**src/rtl/i2c_uart_pkg.sv**
```systemverilog
// Shared ASCII constants, hex helper and reporter FSM encoding for the
// I2C status UART reporter.
package i2c_uart_pkg;

    localparam logic [7:0] CH_T     = 8'h54;
    localparam logic [7:0] CH_COLON = 8'h3A;
    localparam logic [7:0] CH_ZERO  = 8'h30;
    localparam logic [7:0] CH_ONE   = 8'h31;
    localparam logic [7:0] CH_O     = 8'h4F;
    localparam logic [7:0] CH_K     = 8'h4B;
    localparam logic [7:0] CH_N     = 8'h4E;
    localparam logic [7:0] CH_CR    = 8'h0D;
    localparam logic [7:0] CH_LF    = 8'h0A;

    typedef enum logic [2:0] {
        ST_IDLE,
        ST_CAPTURE,
        ST_LOAD,
        ST_SEND,
        ST_ADVANCE,
        ST_FIN
    } rep_state_e;

    // Uppercase hex digit for a nibble.
    function automatic logic [7:0] hex_ascii(input logic [3:0] n);
        return (n < 4'd10) ? (8'h30 + {4'h0, n}) : (8'h37 + {4'h0, n});
    endfunction

endpackage

```
**src/rtl/i2c_status_uart_tx_if.sv**
```systemverilog
// Sequencer-facing status/done bundle plus the UART-side report outputs.
interface i2c_status_uart_tx_if #(
    parameter int unsigned NBYTES = 2,
    parameter int unsigned NTRANS = 2
);
    logic              done_i;
    logic [NBYTES-1:0] status_i [NTRANS];
    logic              tx_o;
    logic              busy_o;
    logic              sent_o;

    modport master (output done_i, output status_i,
                    input  tx_o,   input  busy_o, input sent_o);
    modport slave  (input  done_i, input  status_i,
                    output tx_o,   output busy_o, output sent_o);
endinterface

```
**src/rtl/uart_tx_byte.sv**
```systemverilog
// 8N1 byte serializer. done_o fires three cycles before the stop bit ends so
// the caller can queue the next byte with no idle gap between frames.
module uart_tx_byte #(
    parameter int unsigned BAUD_DIV = 434
) (
    input  logic       clk_i,
    input  logic       rst_n_i,
    input  logic       start_i,
    input  logic [7:0] data_i,
    output logic       tx_o,
    output logic       busy_o,
    output logic       done_o
);
    localparam int unsigned CNT_W    = $clog2(BAUD_DIV);
    localparam int unsigned DONE_IDX = 10 * BAUD_DIV - 4;

    logic [CNT_W-1:0] baud_q, baud_d;
    logic [3:0]       bit_q, bit_d;
    logic [9:0]       shift_q, shift_d;
    logic             tx_q, tx_d;
    logic             busy_q, busy_d;
    logic             done_q, done_d;
    logic             baud_end_c;
    logic             frame_end_c;
    logic [31:0]      idx_c;

    always_comb begin
        baud_d      = baud_q;
        bit_d       = bit_q;
        shift_d     = shift_q;
        tx_d        = tx_q;
        busy_d      = busy_q;
        done_d      = 1'b0;
        idx_c       = 32'(bit_q) * BAUD_DIV + 32'(baud_q);
        baud_end_c  = (baud_q == CNT_W'(BAUD_DIV - 1));
        frame_end_c = busy_q && baud_end_c && (bit_q == 4'd9);

        if (busy_q) begin
            done_d = (idx_c == DONE_IDX);
            if (baud_end_c) begin
                baud_d = '0;
                if (bit_q == 4'd9) begin
                    busy_d = 1'b0;
                    tx_d   = 1'b1;
                end else begin
                    bit_d   = bit_q + 4'd1;
                    shift_d = {1'b1, shift_q[9:1]};
                    tx_d    = shift_q[1];
                end
            end else begin
                baud_d = baud_q + CNT_W'(1);
            end
        end

        // A start on the last stop-bit cycle chains the next frame seamlessly.
        if (start_i && (!busy_q || frame_end_c)) begin
            shift_d = {1'b1, data_i, 1'b0};
            tx_d    = 1'b0;
            baud_d  = '0;
            bit_d   = '0;
            busy_d  = 1'b1;
        end
    end

    always_ff @(posedge clk_i or negedge rst_n_i) begin
        if (!rst_n_i) begin
            baud_q  <= '0;
            bit_q   <= '0;
            shift_q <= '1;
            tx_q    <= 1'b1;
            busy_q  <= 1'b0;
            done_q  <= 1'b0;
        end else begin
            baud_q  <= baud_d;
            bit_q   <= bit_d;
            shift_q <= shift_d;
            tx_q    <= tx_d;
            busy_q  <= busy_d;
            done_q  <= done_d;
        end
    end

    assign tx_o   = tx_q;
    assign busy_o = busy_q;
    assign done_o = done_q;

endmodule

```
**src/rtl/i2c_status_uart_tx.sv**
```systemverilog
// Captures the sequencer's ACK/NACK status on done and streams it as an ASCII
// report ("Tn:bits" lines plus an OK/NK summary) over an 8N1 UART line.
module i2c_status_uart_tx
    import i2c_uart_pkg::*;
#(
    parameter int unsigned BAUD_DIV = 434,
    parameter int unsigned NBYTES   = 2,
    parameter int unsigned NTRANS   = 2
) (
    input  logic                  clk_i,
    input  logic                  rst_n_i,
    i2c_status_uart_tx_if.slave   bus
);
    localparam int unsigned LW = $clog2(NTRANS + 1);
    localparam int unsigned CW = 4;

    rep_state_e        state_q, state_d;
    logic [NBYTES-1:0] snap_q [NTRANS];
    logic [NBYTES-1:0] snap_d [NTRANS];
    logic              nack_q, nack_d;
    logic [LW-1:0]     line_q, line_d;
    logic [CW-1:0]     char_q, char_d;
    logic              busy_q, busy_d;
    logic              sent_q, sent_d;

    logic              start_c;
    logic [7:0]        data_c;
    logic              last_c;
    logic              is_sum_c;
    logic              any_c;
    logic [NBYTES-1:0] sel_c;
    logic              ser_busy;
    logic              ser_done;

    // Any NACK in the incoming status vector decides the summary line.
    always_comb begin
        any_c = 1'b0;
        for (int unsigned t = 0; t < NTRANS; t++) begin
            any_c = any_c | (|bus.status_i[t]);
        end
    end

    // Character for the current (line, position); line NTRANS is the summary.
    always_comb begin
        sel_c    = '0;
        data_c   = CH_LF;
        is_sum_c = (32'(line_q) == NTRANS);
        for (int unsigned t = 0; t < NTRANS; t++) begin
            if (32'(line_q) == t) sel_c = snap_q[t];
        end
        if (is_sum_c) begin
            last_c = (char_q == CW'(3));
            case (char_q)
                CW'(0):  data_c = nack_q ? CH_N : CH_O;
                CW'(1):  data_c = CH_K;
                CW'(2):  data_c = CH_CR;
                default: data_c = CH_LF;
            endcase
        end else begin
            last_c = (32'(char_q) == 4 + NBYTES);
            if (char_q == CW'(0)) begin
                data_c = CH_T;
            end else if (char_q == CW'(1)) begin
                data_c = hex_ascii(4'(line_q));
            end else if (char_q == CW'(2)) begin
                data_c = CH_COLON;
            end else if (32'(char_q) == 3 + NBYTES) begin
                data_c = CH_CR;
            end else if (32'(char_q) == 4 + NBYTES) begin
                data_c = CH_LF;
            end else begin
                for (int unsigned b = 0; b < NBYTES; b++) begin
                    if (32'(char_q) == 3 + NBYTES - 1 - b) data_c = sel_c[b] ? CH_ONE : CH_ZERO;
                end
            end
        end
    end

    always_comb begin
        state_d = state_q;
        snap_d  = snap_q;
        nack_d  = nack_q;
        line_d  = line_q;
        char_d  = char_q;
        busy_d  = busy_q;
        sent_d  = 1'b0;
        start_c = 1'b0;
        case (state_q)
            ST_IDLE: begin
                if (bus.done_i) begin
                    snap_d  = bus.status_i;
                    nack_d  = any_c;
                    line_d  = '0;
                    char_d  = '0;
                    busy_d  = 1'b1;
                    state_d = ST_CAPTURE;
                end
            end
            ST_CAPTURE: state_d = ST_LOAD;
            ST_LOAD: begin
                start_c = 1'b1;
                state_d = ST_SEND;
            end
            ST_SEND: begin
                if (ser_done) state_d = ST_ADVANCE;
            end
            ST_ADVANCE: begin
                if (!last_c) begin
                    char_d  = char_q + CW'(1);
                    state_d = ST_LOAD;
                end else if (!is_sum_c) begin
                    char_d  = '0;
                    line_d  = line_q + LW'(1);
                    state_d = ST_LOAD;
                end else if (!ser_busy) begin
                    // Report is only "sent" once the final stop bit has left.
                    busy_d  = 1'b0;
                    sent_d  = 1'b1;
                    state_d = ST_FIN;
                end
            end
            ST_FIN:  state_d = ST_IDLE;
            default: state_d = ST_IDLE;
        endcase
    end

    always_ff @(posedge clk_i or negedge rst_n_i) begin
        if (!rst_n_i) begin
            state_q <= ST_IDLE;
            for (int unsigned t = 0; t < NTRANS; t++) snap_q[t] <= '0;
            nack_q  <= 1'b0;
            line_q  <= '0;
            char_q  <= '0;
            busy_q  <= 1'b0;
            sent_q  <= 1'b0;
        end else begin
            state_q <= state_d;
            snap_q  <= snap_d;
            nack_q  <= nack_d;
            line_q  <= line_d;
            char_q  <= char_d;
            busy_q  <= busy_d;
            sent_q  <= sent_d;
        end
    end

    uart_tx_byte #(.BAUD_DIV(BAUD_DIV)) u_ser (
        .clk_i   (clk_i),
        .rst_n_i (rst_n_i),
        .start_i (start_c),
        .data_i  (data_c),
        .tx_o    (bus.tx_o),
        .busy_o  (ser_busy),
        .done_o  (ser_done)
    );

    assign bus.busy_o = busy_q;
    assign bus.sent_o = sent_q;

endmodule

```
**src/flat_wrapper.sv**
```systemverilog
// flat-port wrapper written by rule: the top's interface ports become plain ports
module i2c_status_uart_tx_flat import i2c_uart_pkg::*;
#(
    parameter int unsigned BAUD_DIV = 434,
    parameter int unsigned NBYTES   = 2,
    parameter int unsigned NTRANS   = 2
)
  (clk_i, rst_n_i, bus_done_i, bus_status_i, bus_tx_o, bus_busy_o, bus_sent_o);
  i2c_status_uart_tx_if #(.NBYTES(NBYTES), .NTRANS(NTRANS)) bus_i ();
  input  logic clk_i;
  input  logic rst_n_i;
  input wire logic [$bits(bus_i.done_i)-1:0] bus_done_i;
  input wire logic [$bits(bus_i.status_i)-1:0] bus_status_i;
  output wire logic [$bits(bus_i.tx_o)-1:0] bus_tx_o;
  output wire logic [$bits(bus_i.busy_o)-1:0] bus_busy_o;
  output wire logic [$bits(bus_i.sent_o)-1:0] bus_sent_o;
  assign bus_i.done_i = bus_done_i;
  assign bus_i.status_i = {>>{bus_status_i}};
  assign bus_tx_o = bus_i.tx_o;
  assign bus_busy_o = bus_i.busy_o;
  assign bus_sent_o = bus_i.sent_o;
  i2c_status_uart_tx #(.BAUD_DIV(BAUD_DIV), .NBYTES(NBYTES), .NTRANS(NTRANS)) u_core (.clk_i(clk_i), .rst_n_i(rst_n_i), .bus(bus_i));
endmodule
```
**config.mk**
```make
export PLATFORM = asap7
export DESIGN_NAME = i2c_status_uart_tx_flat
export DESIGN_NICKNAME = d
export VERILOG_FILES = /design/src/rtl/i2c_uart_pkg.sv /design/src/rtl/i2c_status_uart_tx_if.sv /design/src/rtl/uart_tx_byte.sv /design/src/rtl/i2c_status_uart_tx.sv /design/src/flat_wrapper.sv
export SDC_FILE = /design/constraint.sdc
export NUM_CORES = 1
export LEC_CHECK = 0
export ABC_AREA = 1
export BUFFER_PORTS_ARGS = -buffer_cell BUFx2_ASAP7_75t_R
export CAP_MARGIN = 15
export CORE_ASPECT_RATIO = 0.6
export CORE_MARGIN = 1
export CORE_UTILIZATION = 55
export CORNER = BC
export CTS_CLUSTER_DIAMETER = 40
export DETAILED_ROUTE_END_ITERATION = 10
export PLACE_DENSITY_LB_ADDON = 0.05
export SETUP_SLACK_MARGIN = 50.0
export SLEW_MARGIN = 10
export SYNTH_ARGS = -nofsm -noshare
export SYNTH_HDL_FRONTEND = slang
export SYNTH_SLANG_ARGS = --single-unit
```
**constraint.sdc**
```tcl
# times in ps, capacitances in fF
create_clock -name clk_i -period 190 [get_ports clk_i]
set_input_delay 28.5 -clock clk_i [delete_from_list [all_inputs] [get_ports clk_i]]
set_output_delay 28.5 -clock clk_i [all_outputs]
set_load 1 [all_outputs]
```
**asap7_excerpts/config.mk**
```make
# Some lines of asap7/config.mk
# A value set with ?= is a default, which the design's own settings replace.
export DONT_USE_CELLS          = *x1p*_ASAP7* *xp*_ASAP7*
export DONT_USE_CELLS          += SDF* ICG*
export IO_PLACER_H             ?= M4
export IO_PLACER_V             ?= M5
export PLACE_DENSITY ?= 0.60
export MIN_ROUTING_LAYER       ?= M2
export MIN_CLK_ROUTING_LAYER   ?= M4
export MAX_ROUTING_LAYER       ?= M7
```
**asap7_excerpts/tech.lef**
```lef
# Some lines of asap7/lef/asap7_tech_1x_201209.lef
LAYER M1
  TYPE ROUTING ;
  DIRECTION VERTICAL ;
  PITCH 0.036 ;
  WIDTH 0.018 ;
END M1
LAYER M2
  TYPE ROUTING ;
  DIRECTION HORIZONTAL ;
  WIDTH 0.018 ;
  PITCH 0.045 0.036 ;
END M2
LAYER M3
  TYPE ROUTING ;
  DIRECTION VERTICAL ;
  PITCH 0.036 ;
  WIDTH 0.018 ;
END M3
LAYER M4
  TYPE ROUTING ;
  DIRECTION HORIZONTAL ;
  PITCH 0.048 ;
  WIDTH 0.024 ;
END M4
LAYER M5
  TYPE ROUTING ;
  DIRECTION VERTICAL ;
  PITCH 0.048 ;
  WIDTH 0.024 ;
END M5
LAYER M6
  TYPE ROUTING ;
  DIRECTION HORIZONTAL ;
  PITCH 0.064 ;
  WIDTH 0.032 ;
END M6
LAYER M7
  TYPE ROUTING ;
  DIRECTION VERTICAL ;
  PITCH 0.064 ;
  WIDTH 0.032 ;
  TYPE ROUTING ;
  DIRECTION VERTICAL ;
END M7
# Some lines of asap7/lef/asap7sc7p5t_28_R_1x_220121a.lef
SITE asap7sc7p5t
  CLASS CORE ;
  SIZE 0.054 BY 0.270 ;
END asap7sc7p5t
```
**asap7_excerpts/setRC.tcl**
```tcl
# Some lines of asap7/setRC.tcl
# Resistance in kohm and capacitance in fF, per um of wire. Final timing uses extracted values instead.
set_layer_rc -layer M2 -resistance 4.62311E-02 -capacitance 1.84542E-01
set_layer_rc -layer M3 -resistance 3.63251E-02 -capacitance 1.53955E-01
set_layer_rc -layer M4 -resistance 2.03083E-02 -capacitance 1.89434E-01
set_layer_rc -layer M5 -resistance 1.93005E-02 -capacitance 1.71593E-01
set_layer_rc -layer M6 -resistance 1.18619E-02 -capacitance 1.76146E-01
set_layer_rc -layer M7 -resistance 1.25311E-02 -capacitance 1.47030E-01
set_wire_rc -signal -resistance 3.23151E-02 -capacitance 1.73323E-01
set_wire_rc -clock -resistance 5.13971E-02 -capacitance 1.44549E-01
```
**asap7_excerpts/cells.lib**
```liberty
/* Excerpt of the cell library that the flow read, with its values unchanged. Cells: for some kinds
   of gate, the type with the most total area after synthesis (run 1). Some cells of the worst setup
   path after layout (run 1) are included. Delay tables are given for some arcs of that path. Where
   several tables fit an arc's edges, the slowest sets its delay; tables that set no delay on this
   path are left out. Units and nominal conditions, the same in each file, are given once. Other
   cells, attributes and tables are omitted. */
/* asap7/lib/NLDM/asap7sc7p5t_INVBUF_RVT_FF_nldm_220122.lib.gz */
library (asap7sc7p5t_INVBUF_RVT_FF_nldm_211120) {
  delay_model : table_lookup;
  capacitive_load_unit (1,ff);
  leakage_power_unit : "1pW";
  time_unit : "1ps";
  voltage_unit : "1V";
  nom_temperature : 0;
  nom_voltage : 0.77;
  operating_conditions (PVT_0P77V_0C) {
    process : 1;
    temperature : 0;
    voltage : 0.77;
  }
  lu_table_template (delay_template_7x7_x1) {
    variable_1 : input_net_transition;
    variable_2 : total_output_net_capacitance;
  }
  cell (BUFx6f_ASAP7_75t_R) {
    area : 0.1458;
    pin (Y) {
      direction : output;
      function : "A";
      max_capacitance : 184.32;
      timing () {
        related_pin : "A";
        timing_sense : positive_unate;
        timing_type : combinational;
        cell_fall (delay_template_7x7_x1) {
          index_1 ("5, 10, 20, 40, 80, 160, 320");
          index_2 ("2.88, 5.76, 11.52, 23.04, 46.08, 92.16, 184.32");
          values ( \
            "11.6621, 13.293, 16.0337, 20.8956, 30.1405, 48.369, 84.7359", \
            "13.3651, 14.9841, 17.745, 22.5971, 31.841, 50.0699, 86.4332", \
            "16.4406, 18.0847, 20.795, 25.6444, 34.9128, 53.1437, 89.5148", \
            "20.8547, 22.59, 25.426, 30.38, 39.6808, 57.9089, 94.2168", \
            "27.0463, 28.9333, 31.9833, 37.1106, 46.4456, 64.7215, 101.006", \
            "35.7222, 37.8226, 41.1084, 46.4533, 55.8543, 74.0139, 110.301", \
            "48.2373, 50.5824, 54.2681, 60.1279, 69.7688, 87.9994, 124.265" \
          );
        }
      }
    }
    pin (A) {
      direction : input;
      capacitance : 1.33316;
    }
  }
  cell (INVx1_ASAP7_75t_R) {
    area : 0.04374;
    leakage_power () {
      value : 32.6162;
    }
    pin (Y) {
      direction : output;
      function : "!A";
      max_capacitance : 46.08;
    }
    pin (A) {
      direction : input;
      capacitance : 0.683716;
    }
  }
}
/* asap7/lib/NLDM/asap7sc7p5t_OA_RVT_FF_nldm_211120.lib.gz */
library (asap7sc7p5t_OA_RVT_FF_nldm_211120) {
  lu_table_template (delay_template_7x7_x1) {
    variable_1 : input_net_transition;
    variable_2 : total_output_net_capacitance;
  }
  cell (OAI21x1_ASAP7_75t_R) {
    area : 0.11664;
    leakage_power () {
      value : 91.5746;
    }
    pin (Y) {
      direction : output;
      function : "(!A1 * !A2) + (!B)";
      max_capacitance : 46.08;
      timing () {
        related_pin : "B";
        timing_sense : negative_unate;
        timing_type : combinational;
        when : "(!A1 * A2)";
        cell_rise (delay_template_7x7_x1) {
          index_1 ("5, 10, 20, 40, 80, 160, 320");
          index_2 ("0.72, 1.44, 2.88, 5.76, 11.52, 23.04, 46.08");
          values ( \
            "4.5153, 5.54415, 7.57303, 11.4357, 19.1459, 34.3898, 64.7947", \
            "5.77036, 7.0775, 9.24196, 13.1404, 20.8487, 36.113, 66.6582", \
            "7.50921, 9.28714, 12.1151, 16.6274, 24.3531, 39.5391, 69.91", \
            "9.86958, 12.2873, 16.1448, 22.1334, 31.2917, 46.626, 77.0045", \
            "13.2078, 16.3835, 21.5228, 29.6533, 41.9807, 60.5372, 91.1939", \
            "17.9193, 22.0923, 29.0096, 39.9201, 56.6237, 81.5074, 118.539", \
            "24.5461, 30.0234, 39.1347, 53.7712, 76.0547, 110.118, 159.793" \
          );
        }
      }
    }
    pin (A1) {
      direction : input;
      capacitance : 1.23921;
    }
    pin (A2) {
      direction : input;
      capacitance : 1.07892;
    }
    pin (B) {
      direction : input;
      capacitance : 1.37889;
    }
  }
}
/* asap7/lib/NLDM/asap7sc7p5t_SIMPLE_RVT_FF_nldm_211120.lib.gz */
library (asap7sc7p5t_SIMPLE_RVT_FF_nldm_250407) {
  cell (NAND2x1_ASAP7_75t_R) {
    area : 0.08748;
    cell_leakage_power : 73.0228;
    leakage_power () {
      value : 73.0228;
    }
    pin (Y) {
      direction : output;
      function : "(!A) + (!B)";
      max_capacitance : 46.08;
    }
    pin (A) {
      direction : input;
      capacitance : 1.07898;
    }
    pin (B) {
      direction : input;
      capacitance : 1.08055;
    }
  }
  cell (NOR2x1_ASAP7_75t_R) {
    area : 0.08748;
    cell_leakage_power : 45.8729;
    leakage_power () {
      value : 45.8729;
    }
    pin (Y) {
      direction : output;
      function : "(!A * !B)";
      max_capacitance : 46.08;
    }
    pin (A) {
      direction : input;
      capacitance : 1.08944;
    }
    pin (B) {
      direction : input;
      capacitance : 1.10419;
    }
  }
}
/* asap7/lib/NLDM/asap7sc7p5t_SEQ_RVT_FF_nldm_220123.lib */
library (asap7sc7p5t_SEQ_RVT_FF_nldm_220123) {
  lu_table_template (delay_template_7x7) {
    variable_1 : input_net_transition;
    variable_2 : total_output_net_capacitance;
  }
  cell (DFFASRHQNx1_ASAP7_75t_R) {
    area : 0.37908;
    leakage_power () {
      value : 190.671;
    }
    pin (QN) {
      direction : output;
      function : "IQN";
      max_capacitance : 46.08;
      timing () {
        related_pin : "CLK";
        timing_sense : non_unate;
        timing_type : rising_edge;
        cell_fall (delay_template_7x7) {
          index_1 ("5, 10, 20, 40, 80, 160, 320");
          index_2 ("0.72, 1.44, 2.88, 5.76, 11.52, 23.04, 46.08");
          values ( \
            "36.5224, 40.4407, 46.7566, 56.3899, 71.9257, 99.6584, 153.253", \
            "38.0546, 41.9779, 48.2945, 57.9249, 73.4601, 101.169, 154.744", \
            "40.8568, 44.7739, 51.0991, 60.73, 76.2625, 103.966, 157.508", \
            "45.0069, 48.9207, 55.2367, 64.8754, 80.4174, 108.155, 161.747", \
            "50.5199, 54.4289, 60.7485, 70.3828, 85.9414, 113.695, 167.257", \
            "57.7569, 61.6462, 67.9493, 77.5765, 93.1119, 120.851, 174.49", \
            "66.8251, 70.6945, 76.9778, 86.5942, 102.135, 129.85, 183.41" \
          );
        }
      }
    }
    pin (CLK) {
      direction : input;
      capacitance : 0.503152;
    }
    pin (D) {
      direction : input;
      capacitance : 0.623429;
    }
    pin (RESETN) {
      direction : input;
      capacitance : 0.802909;
    }
    pin (SETN) {
      direction : input;
      capacitance : 1.16446;
    }
    ff (IQN,IQNN) {
      clear : "!SETN";
      clocked_on : "CLK";
      next_state : "!D";
      preset : "!RESETN";
    }
  }
}
```
Use of the excerpt's cells after synthesis (run 1).
Instances and area: DFFASRHQNx1 (count 40, total area 15.163 um^2); NAND2x1 (count 43, total area 3.762 um^2); NOR2x1 (count 31, total area 2.712 um^2); OAI21x1 (count 21, total area 2.449 um^2); INVx1 (count 53, total area 2.318 um^2); BUFx6f (count 2, total area 0.292 um^2); types not in the excerpt (31) (count 170, total area 18.079 um^2); all cells (count 360, total area 44.775 um^2).

Cell delays on the worst setup path of the routed design (run 1). Loads are pin plus wire capacitance. Wire resistance can move a delay away from a plain table lookup.

Path type: register -> register. Launch clock arrival: 42.2 ps.

Arc by arc: DFFASRHQNx1 (timing arc CLK->QN, edge in and out rise->fall, wire delay to the input 0.0 ps, input slew 18.4 ps, fanout 5, load 5.00 fF, arc delay 57.6 ps); BUFx6f (timing arc A->Y, edge in and out fall->fall, wire delay to the input 0.3 ps, input slew 38.9 ps, fanout 5, load 8.81 fF, arc delay 23.3 ps); BUFx6f (timing arc A->Y, edge in and out fall->fall, wire delay to the input 1.2 ps, input slew 13.4 ps, fanout 2, load 2.37 fF, arc delay 14.1 ps); NOR2x1 (timing arc A->Y, edge in and out fall->rise, wire delay to the input 0.3 ps, input slew 5.6 ps, fanout 2, load 1.42 fF, arc delay 8.9 ps); OR2x2 (timing arc A->Y, edge in and out rise->rise, wire delay to the input 0.0 ps, input slew 12.6 ps, fanout 2, load 1.72 fF, arc delay 17.0 ps); AO21x1 (timing arc A1->Y, edge in and out rise->rise, wire delay to the input 0.2 ps, input slew 8.8 ps, fanout 2, load 2.51 fF, arc delay 18.0 ps); INVx1 (timing arc A->Y, edge in and out rise->fall, wire delay to the input 0.5 ps, input slew 18.4 ps, fanout 2, load 1.71 fF, arc delay 10.5 ps); OA21x2 (timing arc A2->Y, edge in and out fall->fall, wire delay to the input 0.1 ps, input slew 13.2 ps, fanout 1, load 1.60 fF, arc delay 19.5 ps); OAI21x1 (timing arc B->Y, edge in and out fall->rise, wire delay to the input 0.2 ps, input slew 8.6 ps, fanout 2, load 2.95 fF, arc delay 8.7 ps); NAND2x1 (timing arc B->Y, edge in and out rise->fall, wire delay to the input 0.3 ps, input slew 23.6 ps, fanout 1, load 1.16 fF, arc delay 9.3 ps); NAND2x1 (timing arc B->Y, edge in and out fall->rise, wire delay to the input 0.1 ps, input slew 12.0 ps, fanout 1, load 1.13 fF, arc delay 9.5 ps); NAND2x1 (timing arc B->Y, edge in and out rise->fall, wire delay to the input 0.1 ps, input slew 14.0 ps, fanout 1, load 2.37 fF, arc delay 10.8 ps); NOR2x2 (timing arc A->Y, edge in and out fall->rise, wire delay to the input 0.4 ps, input slew 15.3 ps, fanout 1, load 0.76 fF, arc delay 7.8 ps).

Arrival: 261.0 ps. Data required time: 219.2 ps. Setup slack: -41.8 ps.

==> results of run 1 <==
-- sequential cells by signal, summed over array words and instances (netlist names), 2 cells and up --
signal                count
u_core.char_q             4
u_core.u_ser.shift_q      8
u_core.u_ser.bit_q        4
u_core.state_q            3
u_core.line_q             2
u_core.snap_q             4
u_core.u_ser.baud_q       9
-- worst max path at each step --
stage               cells past startpoint  slack, ps             startpoint                  end
detailed placement                     10        -37  u_core.u_ser.bit_q[1]  u_core.u_ser.done_o
finish                                 12        -42  u_core.u_ser.bit_q[1]  u_core.u_ser.done_o
global route                           12        -47  u_core.u_ser.bit_q[1]  u_core.u_ser.done_o
global placement                       11        -33  u_core.u_ser.bit_q[1]  u_core.u_ser.done_o
CTS                                    10        -39  u_core.u_ser.bit_q[1]  u_core.u_ser.done_o
floorplan                              11        -35  u_core.u_ser.bit_q[1]  u_core.u_ser.done_o
-- worst max-delay path: cells and delay by family (launching register included) --
kind                   cells  cell delay (ps)
AOI/OAI and AO/OA          3               46
and+or+nand+nor            6               63
buffers and inverters      3               48
DFF                        1               58
-- cells in the final DEF (no fill, tap or decap), types with 3 or more instances in the layout --
cell	Yosys	routed
AO32x1	5	5
BUFx4	0	5
INVx2	4	10
XOR2x2	7	7
AND2x2	25	17
AO21x2	0	3
INVx1	53	43
AND3x1	26	22
TIEHIx1	1	40
NOR2x2	5	12
OAI21x1	21	21
OA211x2	4	4
INVx4	0	3
OA21x2	9	9
NOR2x1	31	24
BUFx6f	2	21
OR4x1	5	5
NAND2x1	43	36
AND3x4	0	4
AO21x1	24	21
AOI21x1	14	14
BUFx2	4	14
NAND2x2	4	11
AND2x4	1	9
OR2x2	7	7
NAND3x1	3	3
BUFx3	3	87
DFFASRHQNx1	40	40
-- per-stage QoR --
step | util | instances | worst slack, ps | total power, µW | setup TNS, ps
after floorplan | - | 399 | -34.62 | 1338 | -179.6
after global placement | 0.7222 | 533 | -32.96 | 1603 | -320.5
after detailed placement | 0.7222 | 533 | -36.83 | 1617 | -341.9
after CTS | 0.7678 | 560 | -39.42 | 1892 | -380.5
after global routing | 0.7844 | 568 | -47.35 | 2009 | -536.3
final | 0.7844 | 568 | -41.82 | 1947 | -419.4
-- final cells by class --
type | count | share of cell area
clock buffer | 7 | 0.01233
clock inverter | 1 | 0.001423
inverter | 58 | 0.04839
multi-input combinational | 250 | 0.4457
sequential | 40 | 0.2467
tap | 50 | 0.02372
tie | 40 | 0.02846
timing repair buffer | 122 | 0.1933
-- cell families after synthesis --
family	share of synthesized area
AOI/OAI and AO/OA	0.2012
adders and majority gates	0.005861
DFF	0.3387
other	0.0009769
and+or+nand+nor	0.3246
xor gates and xnor gates	0.04005
buffers and inverters	0.08857
-- metal layers --
layer	wire length [µm]	global-route usage	part of all wire
M4	134	0.02564	0.14
M5	11	0.01576	0.011
M3	418	0.1680	0.43
M7	0	0	0
M2	406	0.2882	0.42
M6	0	0	0
-- power by group through the flow --
| stage | combinational (µW) | sequential [µW] | clock [µW] |
|---|---|---|---|
| after floorplan | 839 | 498 | 0 |
| after global placement | 1120 | 483 | 0 |
| after detailed placement | 1130 | 486 | 0 |
| after CTS | 1210 | 478 | 208 |
| after global routing | 1300 | 489 | 217 |
| final | 1260 | 484 | 205 |
-- what timing repair did --
action	in CTS	in global routing
setup buffers	14	7
endpoints found under the hold margin	4	1
gates resized for setup	28	12
cloned	1	0
pin swaps	24	21
hold buffers	4	1
endpoints found under the setup margin	41	41
==> impl_metrics.yaml, run 1 <==
timing:
  finClkSkew_ps: 3.158
  worst_slew_pin_slew_ps: 127.7
  slew_viol_final: 0
  hold_violations: 0
  period_needed_ps: 231.8
  grt_setup_unrepaired: "yes"
  relSlewSlack: 0.6009
  layout_setup_ws_ps: -41.82
  max_freq_mhz: 4314
  finalHoldWorstSlack_ps: 10.33
  finalCritPeriodShare: 1.220
  finalSetupViolCount: 20
power_and_ir_drop:
  sw_frac_of_total: 0.4061
  combPwrFrac: 0.646
  clock_power_share: 0.105
  irDropWorstVdd_mv: 6.625
  pwr-share-seq: 0.249
  power.internal_uw: 1156
  leakage_uw: 0.04416
  switchingPower_uw: 790.6
  power-per-cell-area_mw_per_mm2: 31670
min_path:
  hold_class: "in2reg"
  holdCritStartpoint: "bus_status_i[0]"
  min_to: "u_core.snap_q[0]"
  hold_depth: 3
drt:
  drcViolationCount: 0
  drt-pass1-iter-count: 4
  dr_total_vias: 3683
  wl_per_cell_um: 1.710
  vias_per_cell: 6.484
  wirelength_um: 971
  dr.first_iter.drc_count: 60
  detail-route-antenna-nets: 0
global_route:
  grt_max_degree: 35
  grt-ovfl-total: 0
  grt_pass1_vias: 3143
  grt_pass1_wl_um: 1537
  grt_usage: 0.1018
cts:
  cts_made_buffers: 5
  cts-root-buf: "BUFx4"
  htreeDepth: 2
  clk_pin_slew_ps: 18
  cts_tree: "done"
  cts.sinks: 40
  clk_latency_ps: 43
  clock_path_buffers: 2
synthesis:
  synth_most_common_cell: "INVx1"
  ys_types: 37
  ys_ff_latch: 40
  synth_top_area_frac: 0.3387
  seq_area_frac_synth: 0.3387
  synth.avg_cell_area_um2: 0.1244
  yosysTopAreaCell: "DFFASRHQNx1"
  yosys_warnings: 1
  postSynth.asyncResetShare: 1.000
  synth_cells: 360
  synthTopCellsByCount: "53 x INVx1, 43 x NAND2x1, 40 x DFFASRHQNx1"
  netlist_top_cells_area: "DFFASRHQNx1 34%, NAND2x1 8.4%, NOR2x1 6.1%"
  synthesis.area_um2: 44.78
  synth_flop_cell: "DFFASRHQNx1"
place:
  port_buffers: 9
  place_hpwl_um: 744
  gp_congestion: 0.5958
  dpl_cell_area_um2: 56.60
setup_path:
  reg2reg_from: "u_core.u_ser.bit_q[1]"
  arrival_ps: 261
  cp.required_ps: 219
  end_kind: "register"
  cpPeakStageDelay_ps: 58
  critPathMaxFanout: 5
  crit_type: "reg2reg"
  cpMaxStageDelayCell: "DFFASRHQNx1"
  crit_path_frequent_cell: "NAND2x1"
  r2r_cells: 12
  start_kind: "register"
  reg2reg_slack_ps: -42
  r2r-end: "u_core.u_ser.done_o"
  path_cells: "BUFx6f, BUFx6f, NOR2x1, OR2x2, AO21x1, INVx1, OA21x2, OAI21x1, NAND2x1, NAND2x1, NAND2x1, NOR2x2"
die:
  ios: 10
  die_y_um: 8.989
  start_util: 0.5713
  die_area_um2: 122.7
  coreArea_um2: 78.37
  num_rows: 25
  die_w_um: 13.65
layout:
  multiInputGateArea_um2: 27.40
  final_cell_area_um2: 61.47
  n_antenna_cell: 0
  area_growth_pct: 37.28
  seq_area_um2: 15.16
  final.fill_count: 376
  drive_above_1_share: 0.4498
  final_nets: 524
status:
  violations: "setup timing"
  outcome: "finished, violations left"
flow_run:
  maxCapViolations: 0
Power figures use the tool's default switching activity.
==> run 2: changes to the inputs <==
--- a/config.mk
+++ b/config.mk
@@ -9,7 +9,7 @@
 export BUFFER_PORTS_ARGS = -buffer_cell BUFx2_ASAP7_75t_R
 export CAP_MARGIN = 15
 export CORE_ASPECT_RATIO = 0.6
-export CORE_MARGIN = 1
+export CORE_MARGIN = 1.2
 export CORE_UTILIZATION = 55
 export CORNER = BC
 export CTS_CLUSTER_DIAMETER = 40
==> impl_metrics.yaml, run 2 (synthesized netlist as in run 1, its figures left out) <==
status:
  outcome: "finished, violations left"
  violations: "setup timing"
min_path:
  hold_class: "in2async"
global_route:
  grt_max_degree: 24
  grt_pass1_wl_um: 1580
  grt-ovfl-total: 0
  grt_usage: 0.09310
  grt_pass1_vias: 3307
power_and_ir_drop:
  irDropWorstVdd_mv: 6.590
  power.internal_uw: 1176
  p_total_uw: 1968
  power-per-cell-area_mw_per_mm2: 31640
  combPwrFrac: 0.641
  sw_frac_of_total: 0.4024
  pwr-share-seq: 0.247
  clock_power_share: 0.112
  switchingPower_uw: 792.1
  leakage_uw: 0.04510
layout:
  largest_register_ffs: 9
  final.fill_count: 368
  drive_above_1_share: 0.4596
  final_cell_mix: "89 x BUFx3, 44 x INVx1, 40 x DFFASRHQNx1, 40 x TIEHIx1, 34 x NAND2x1"
  largestRegisters: "u_core.u_ser.baud_q x9, u_core.u_ser.shift_q x8"
  n_antenna_cell: 0
  final_cell_area_um2: 62.21
  area_growth_pct: 38.95
  top_register: "u_core.u_ser.baud_q"
  final_common_cell: "BUFx3"
  final_core_util: 0.7976
  final_nets: 526
cts:
  clk_latency_ps: 43
  cts.sinks: 40
  clk_pin_slew_ps: 18
  cts-root-buf: "BUFx4"
  cts_tree: "done"
  htreeDepth: 2
  clock_path_buffers: 2
  cts_made_buffers: 5
place:
  pre_cts_ws_ps: -34.01
  port_buffers: 9
  gp_congestion: 0.5762
  dpl_cell_area_um2: 56.54
  place_hpwl_um: 758.8
timing:
  grt_setup_unrepaired: "yes"
  slew_viol_final: 0
  finalCritPeriodShare: 1.200
  layout_setup_ws_ps: -37.91
  max_freq_mhz: 4388
  hold_violations: 0
  finalSetupViolCount: 24
  worst_slew_pin_slew_ps: 90.31
  period_needed_ps: 227.9
  finalHoldWorstSlack_ps: 8.643
  finClkSkew_ps: 2.913
  relSlewSlack: 0.7178
setup_path:
  start_kind: "register"
  reg2reg_from: "u_core.u_ser.bit_q[1]"
  r2r_cells: 10
  crit_type: "reg2reg"
  cpPeakStageDelay_ps: 55
  cp_num_cells: 10
  end_kind: "register"
  arrival_ps: 259
  critPathMaxFanout: 4
  path_cells: "INVx2, OAI21x1, INVx2, AO21x2, NAND2x1, XOR2x2, XNOR2x2, NOR2x1, NAND3x1, NOR2x2"
  path_buf_inv: 2
  r2r-end: "u_core.u_ser.done_o"
  reg2reg_slack_ps: -38
  cp.required_ps: 221
  crit_family: "XOR/XNOR gates"
  crit_path_frequent_cell: "INVx2"
  cpMaxStageDelayCell: "DFFASRHQNx1"
die:
  die_y_um: 9.389
  num_rows: 25
  die_w_um: 14.05
  ios: 10
  start_util: 0.5740
  die_area_um2: 131.9
  coreArea_um2: 78.00
drt:
  dr.first_iter.drc_count: 48
  drt-m2-wl_um: 403
  wl_per_cell_um: 1.756
  dr_wl_m4_um: 156
  vias_per_cell: 6.619
  drt-pass1-iter-count: 4
  drcViolationCount: 0
  wirelength_um: 1001
  dr_wl_m3_um: 427
  detail-route-antenna-nets: 0
  dr_total_vias: 3773
flow_run:
  maxCapViolations: 0
[run 2: area by class of cell]
type	instances	area, µm²	share of cell area
Sequential cell	40	15.16	0.2437
Inverter	58	2.974	0.04781
Clock inverter	1	0.07290	0.001172
Tie cell	40	1.750	0.02812
Tap cell	50	1.458	0.02344
Multi-Input combinational cell	250	27.83	0.4474
Clock buffer	7	0.8602	0.01383
Timing Repair Buffer	124	12.10	0.1945
[run 2: layer usage]
metal / vias to the layer above / share of wire / track usage
M2: 2049 / 0.40 / 0.2606
M5: 0 / 0.013 / 0.01126
M7: - / 0 / 0
M4: 12 / 0.16 / 0.02686
M1: 1438 / - / -
M3: 274 / 0.43 / 0.1569
M6: 0 / 0 / 0
[run 2: per-stage QoR]
| step | instances | setup TNS (ps) |
|---|---|---|
| floorplan | 399 | -179.6 |
| global placement | 533 | -293.8 |
| detailed placement | 533 | -322.0 |
| CTS | 560 | -355.0 |
| global route | 570 | -530.0 |
| finish | 570 | -413.3 |
[run 2: what timing repair did]
| action | 4_1_cts | 5_1_grt |
|---|---|---|
| setup endpoints to repair | 40 | 42 |
| resized for setup | 34 | 18 |
| gates cloned | 1 | 0 |
| pin swaps | 36 | 28 |
| endpoints found under the hold margin | 17 | 0 |
| hold buffers | 5 | 0 |
| setup buffers | 13 | 10 |
[run 2: how the worst max path moves through the flow]
stage                                endpoint                  start  slack, ps
after floorplan           u_core.u_ser.done_o  u_core.u_ser.bit_q[1]        -35
after detailed placement  u_core.u_ser.done_o  u_core.u_ser.bit_q[1]        -34
after global routing      u_core.u_ser.done_o  u_core.u_ser.bit_q[1]        -43
after CTS                 u_core.u_ser.done_o  u_core.u_ser.bit_q[1]        -34
after global placement    u_core.u_ser.done_o  u_core.u_ser.bit_q[1]        -30
final                     u_core.u_ser.done_o  u_core.u_ser.bit_q[1]        -38
[run 2: power by group through the flow]
stage	Combinational (µW)	Sequential, µW	Clock (µW)
final	1260	486	221
after global routing	1310	490	232
after CTS	1200	477	224
after detailed placement	1130	484	0
after global placement	1120	482	0
after floorplan	839	498	0
